<file path="config.mk">
export PLATFORM = asap7
export DESIGN_NAME = key_debounce
export DESIGN_NICKNAME = d
export VERILOG_FILES = /design/src/rtl/key_debounce_pkg.sv /design/src/rtl/sync_2ff.sv /design/src/rtl/key_debounce.sv
export SDC_FILE = /design/constraint.sdc
export NUM_CORES = 1
export LEC_CHECK = 0
export ABC_AREA = 1
export BUFFER_PORTS_ARGS = -buffer_cell BUFx4_ASAP7_75t_R
export CAP_MARGIN = 25
export CORE_ASPECT_RATIO = 1.1
export CORE_MARGIN = 2
export CORE_UTILIZATION = 60
export CORNER = TC
export DETAILED_ROUTE_END_ITERATION = 7
export MAX_ROUTING_LAYER = M5
export PLACE_DENSITY_LB_ADDON = 0.08
export SLEW_MARGIN = 20
export SYNTH_ARGS = -nofsm -noshare
export SYNTH_HDL_FRONTEND = slang
export SYNTH_HIERARCHICAL = 1
export SYNTH_MINIMUM_KEEP_SIZE = 0
export SYNTH_SLANG_ARGS = --single-unit
export TNS_END_PERCENT = 30
</file>
<file path="constraint.sdc">
# times in ps, capacitances in fF
create_clock -name clock -period 717 [get_ports clock]
set_input_delay 35.85 -clock clock [delete_from_list [all_inputs] [get_ports clock]]
set_output_delay 35.85 -clock clock [all_outputs]
set_load 3 [all_outputs]
</file>
<file path="src/rtl/key_debounce_pkg.sv">
// Shared constants for the key debouncer and the downstream pulse generator:
// FSM state encodings and the default debounce length.
package key_debounce_pkg;

    localparam int DEBOUNCE_CYCLES_DEF = 500000;  // 10 ms at 50 MHz
    localparam int CNT_W_DEF           = 19;

    typedef enum logic [1:0] {
        IDLE       = 2'd0,
        PRESS_WAIT = 2'd1,
        HELD       = 2'd2,
        REL_WAIT   = 2'd3
    } db_state_t;

endpackage

</file>
<file path="src/rtl/sync_2ff.sv">
// Two-flop synchronizer for a single asynchronous bit; reset value selectable
// so an idle input can be preloaded to its inactive level.
module sync_2ff #(
    parameter logic RESET_VAL = 1'b1
) (
    input  logic clock,
    input  logic reset_n,
    input  logic d,
    output logic q
);

    logic meta;

    always_ff @(posedge clock or negedge reset_n) begin
        if (!reset_n) begin
            meta <= RESET_VAL;
            q    <= RESET_VAL;
        end else begin
            meta <= d;
            q    <= meta;
        end
    end

endmodule

</file>
<file path="src/rtl/key_debounce.sv">
// Pushbutton debouncer: synchronizes an active-low key, accepts a level change
// only after DEBOUNCE_CYCLES stable samples, and emits registered press/release strobes.
module key_debounce
    import key_debounce_pkg::*;
#(
    parameter int DEBOUNCE_CYCLES = DEBOUNCE_CYCLES_DEF,
    parameter int CNT_W           = CNT_W_DEF
) (
    input  logic       clock,
    input  logic       reset_n,
    input  logic       key_n,
    output logic       trigger,
    output logic       pressed,
    output logic       released,
    output logic [1:0] dbg_state
);

    localparam logic [CNT_W-1:0] CNT_LAST = CNT_W'(DEBOUNCE_CYCLES - 1);

    logic             key_n_sync;
    logic             key_s;
    db_state_t        state;
    logic [CNT_W-1:0] cnt;

    // Reset value 1 keeps a held key looking released until it is re-debounced.
    sync_2ff #(
        .RESET_VAL (1'b1)
    ) u_sync (
        .clock   (clock),
        .reset_n (reset_n),
        .d       (key_n),
        .q       (key_n_sync)
    );

    assign key_s     = ~key_n_sync;
    assign dbg_state = state;

    // trigger and the strobes are all registered on the accepting edge so they rise together.
    always_ff @(posedge clock or negedge reset_n) begin
        if (!reset_n) begin
            state    <= IDLE;
            cnt      <= '0;
            trigger  <= 1'b0;
            pressed  <= 1'b0;
            released <= 1'b0;
        end else begin
            pressed  <= 1'b0;
            released <= 1'b0;
            case (state)
                IDLE: begin
                    trigger <= 1'b0;
                    if (key_s) begin
                        state <= PRESS_WAIT;
                        cnt   <= '0;
                    end
                end
                PRESS_WAIT: begin
                    trigger <= 1'b0;
                    if (!key_s) begin
                        state <= IDLE;
                    end else if (cnt == CNT_LAST) begin
                        state   <= HELD;
                        trigger <= 1'b1;
                        pressed <= 1'b1;
                    end else begin
                        cnt <= cnt + CNT_W'(1);
                    end
                end
                HELD: begin
                    trigger <= 1'b1;
                    if (!key_s) begin
                        state <= REL_WAIT;
                        cnt   <= '0;
                    end
                end
                REL_WAIT: begin
                    trigger <= 1'b1;
                    if (key_s) begin
                        state <= HELD;
                    end else if (cnt == CNT_LAST) begin
                        state    <= IDLE;
                        trigger  <= 1'b0;
                        released <= 1'b1;
                    end else begin
                        cnt <= cnt + CNT_W'(1);
                    end
                end
                default: begin
                    state   <= IDLE;
                    cnt     <= '0;
                    trigger <= 1'b0;
                end
            endcase
        end
    end

endmodule

</file>
==> results.sh <==
export IMPL_cts_root_buf="BUFx2"
export IMPL_nets=251
export IMPL_hpwl_um=356
export IMPL_ant_nets=0
export IMPL_synthTopCellsByArea="DFFASRHQNx1 36%, NOR2x1 12%, NAND2x1 9.6%"
export IMPL_path_clk_slew_ps=44
export IMPL_clkLatencyLatePin_ps=51
export IMPL_setup_viol=0
export IMPL_grt_pass1_wl_um=786
export IMPL_via_per_inst=5.97
export IMPL_leakage_nw=21.3
export IMPL_min_period_ps=353
export IMPL_multi_input_area_sq_um=15.3
export IMPL_port_buffers=7
export IMPL_hold_class="input pin to async pin"
export IMPL_syn_cell_area_sq_um=27.3
export IMPL_whs_ps=3.27
export IMPL_critPathCaptureType="register"
export IMPL_cts_tree="built"
export IMPL_dr_pass1_iters=3
export IMPL_relSlewSlack=0.390
export IMPL_ir_drop_v=0.000550
export IMPL_cp_arrival_ps=401
export IMPL_synth_cell_types=28
export IMPL_coreArea_sq_um=43.0
export IMPL_synthArstFlopShare=1.00
export IMPL_fillers=256
export IMPL_drc=0
export IMPL_grt_use_total=0.0666
export IMPL_ys_ff_latch=26
export IMPL_yosysWarningCount=33
export IMPL_stdcell_area_sq_um=30.5
export IMPL_routedWlPerCell_um=1.53
export IMPL_io_pins=8
export IMPL_clock_skew_final_ps=5.82
export IMPL_drtIter0Drc=31
export IMPL_syn_to_final_growth_pct=12.0
export IMPL_synthCells=215
export IMPL_crit_required_ps=765
export IMPL_numCtsBuffers=3
export IMPL_min_period_over_period=0.493
export IMPL_seq_area_sq_um=9.86
export IMPL_maxCapViolations=0
export IMPL_place_area_sq_um=29.9
export IMPL_m2_usage=0.123
export IMPL_finalWeightedCongestion=0.572
export IMPL_grt_busiest_layer="M2"
export IMPL_clock_sinks=26
export IMPL_chipHeight_um=11.1
export IMPL_synth_ff_type="DFFASRHQNx1"
export IMPL_fp_row_count=25
export IMPL_hold_violations=0
export IMPL_worst_slew_pin_slew_ps=195
export IMPL_die_area_sq_um=115
export IMPL_grt_max_degree=27
export IMPL_power_density_nw_per_um2=1990
export IMPL_path_class="register to register"
export IMPL_final_max_slew_viol_count=0
export IMPL_final_setup_worst_slack_ps=364
export IMPL_num_vias=1774
export IMPL_synth_top_area_frac=0.362
export IMPL_place_ws_ps=369
export IMPL_drive_above_1_share=0.198
export IMPL_wl_um=455
export IMPL_diodes=0
export IMPL_die_width_um=10.4
export IMPL_m3_usage=0.102
export IMPL_max_clock_path_buffers=2
export IMPL_max_freq_mhz=2830
export IMPL_status="completed"
export IMPL_yosys_area_top_type="DFFASRHQNx1"
export IMPL_cp_start_kind="register"
export IMPL_syn_avg_cell_area_sq_um=0.127
export IMPL_cts_htree_levels=1
export IMPL_gr_usage_m4=0.0104
export IMPL_grt_pass1_vias=1683
export IMPL_overflow=0
export IMPL_floorplan_initialDensity=0.634
export IMPL_setup_tns_ps=0
export IMPL_rsz0062_at_grt="no"
export IMPL_yosysSeqAreaShare=0.362
export IMPL_crit_fanout=15
export IMPL_finalPower_w=0.0000607
[power breakdown]
group / internal [W] / switching (W) / total (W)
clock network: 0.00000903 / 0.0000126 / 0.0000216
registers: 0.0000267 / 0.00000244 / 0.0000292
logic: 0.00000318 / 0.00000675 / 0.00000995
[synthesized netlist by cell type, types with 2 or more instances]
library cell  instances
NOR2x1               37
NAND2x1              30
DFFASRHQNx1          26
INVx1                25
OAI21x1              15
AND3x1               11
AND2x2                9
AO21x1                9
AOI21x1               6
AND4x1                5
NOR2x2                5
NOR3x1                5
OA21x2                5
AO21x2                4
BUFx2                 4
XOR2x2                3
INVx3                 2
NAND2x2               2
NAND3x1               2
TIEHIx1               2
[through the flow]
stage           util  instances
6_report       0.710        297
5_1_grt        0.710        297
4_1_cts        0.708        296
3_5_place_dp   0.696        290
3_3_place_gp   0.696        290
2_1_floorplan      -        239
[worst paths after layout]
kind / from / depth (start not counted) / slack [ps] / to
max: dbg_state[0]$_DFFE_PN0P_ / 9 / 364 / cnt[6]$_DFFE_PN0P_
min: reset_n / 2 / 3 / trigger$_DFF_PN0_
max reg2reg: dbg_state[0]$_DFFE_PN0P_ / 9 / 364 / cnt[6]$_DFFE_PN0P_
min reg2reg: u_sync/meta$_DFF_PN1_ / 1 / 50 / u_sync/q$_DFF_PN1_
max in group asynchronous: reset_n / 2 / 672 / u_sync/q$_DFF_PN1_
min in group clock: key_n / 3 / 20 / u_sync/meta$_DFF_PN1_
[placed cells by master, fill, tap and decap left out, drive strengths merged]
cell	Yosys	final
DFFASRHQN	26	26
AND2	9	9
AND3	11	11
INV	30	30
NOR3	5	5
XOR2	3	3
NOR2	42	42
XNOR2	1	1
OR2	1	1
BUF	6	14
OR3	1	1
AND4	5	5
AO21	13	13
NAND3	2	2
OAI21	15	15
NAND2	32	32
AOI21	6	6
OA21	5	5
TIEHI	2	26
[layer usage]
layer | wire length (um) | share of wire
M5 | 7 | 0.015
M7 | 0 | 0
M2 | 187 | 0.41
M4 | 34 | 0.075
M6 | 0 | 0
M3 | 225 | 0.49
[state kept, by name, indices dropped and copies added, names as in the netlist]
register	cells
cnt	19
dbg_state	2
pressed	1
released	1
trigger	1
u_sync/meta	1
u_sync/q	1
[cell families after synthesis]
kind of cell | count (synthesis) | synth area share
simple gates | 108 | 0.384
xor+xnor | 4 | 0.0235
buf+inv | 36 | 0.0749
flops | 26 | 0.362
other cells | 2 | 0.00321
compound gates | 39 | 0.152
[layout make-up]
cell class | count | share of cell area
clock buffers | 4 | 0.0129
tie cells | 26 | 0.0372
well taps | 50 | 0.0478
repair buffers | 10 | 0.0306
inverters | 30 | 0.0487
multi-input cells | 151 | 0.500
flip-flops and latches | 26 | 0.323
[worst max-delay path, cell delays in order (launching register included)]
cell and delay [ps]:
DFFASRHQNx1 92, INVx2 49, NAND2x1 24, NOR2x1 21, NAND2x2 16, NOR2x2 11, AOI21x1 59, NAND2x1 37
NAND2x1 22, NOR2x1 14
[repair_timing]
item,CTS,global route
hold buffers,2,1
setup buffers,0,0
endpoints found under the hold margin,27,1
resized for setup,0,0
Note: power is estimated with default switching activity, not from simulation.
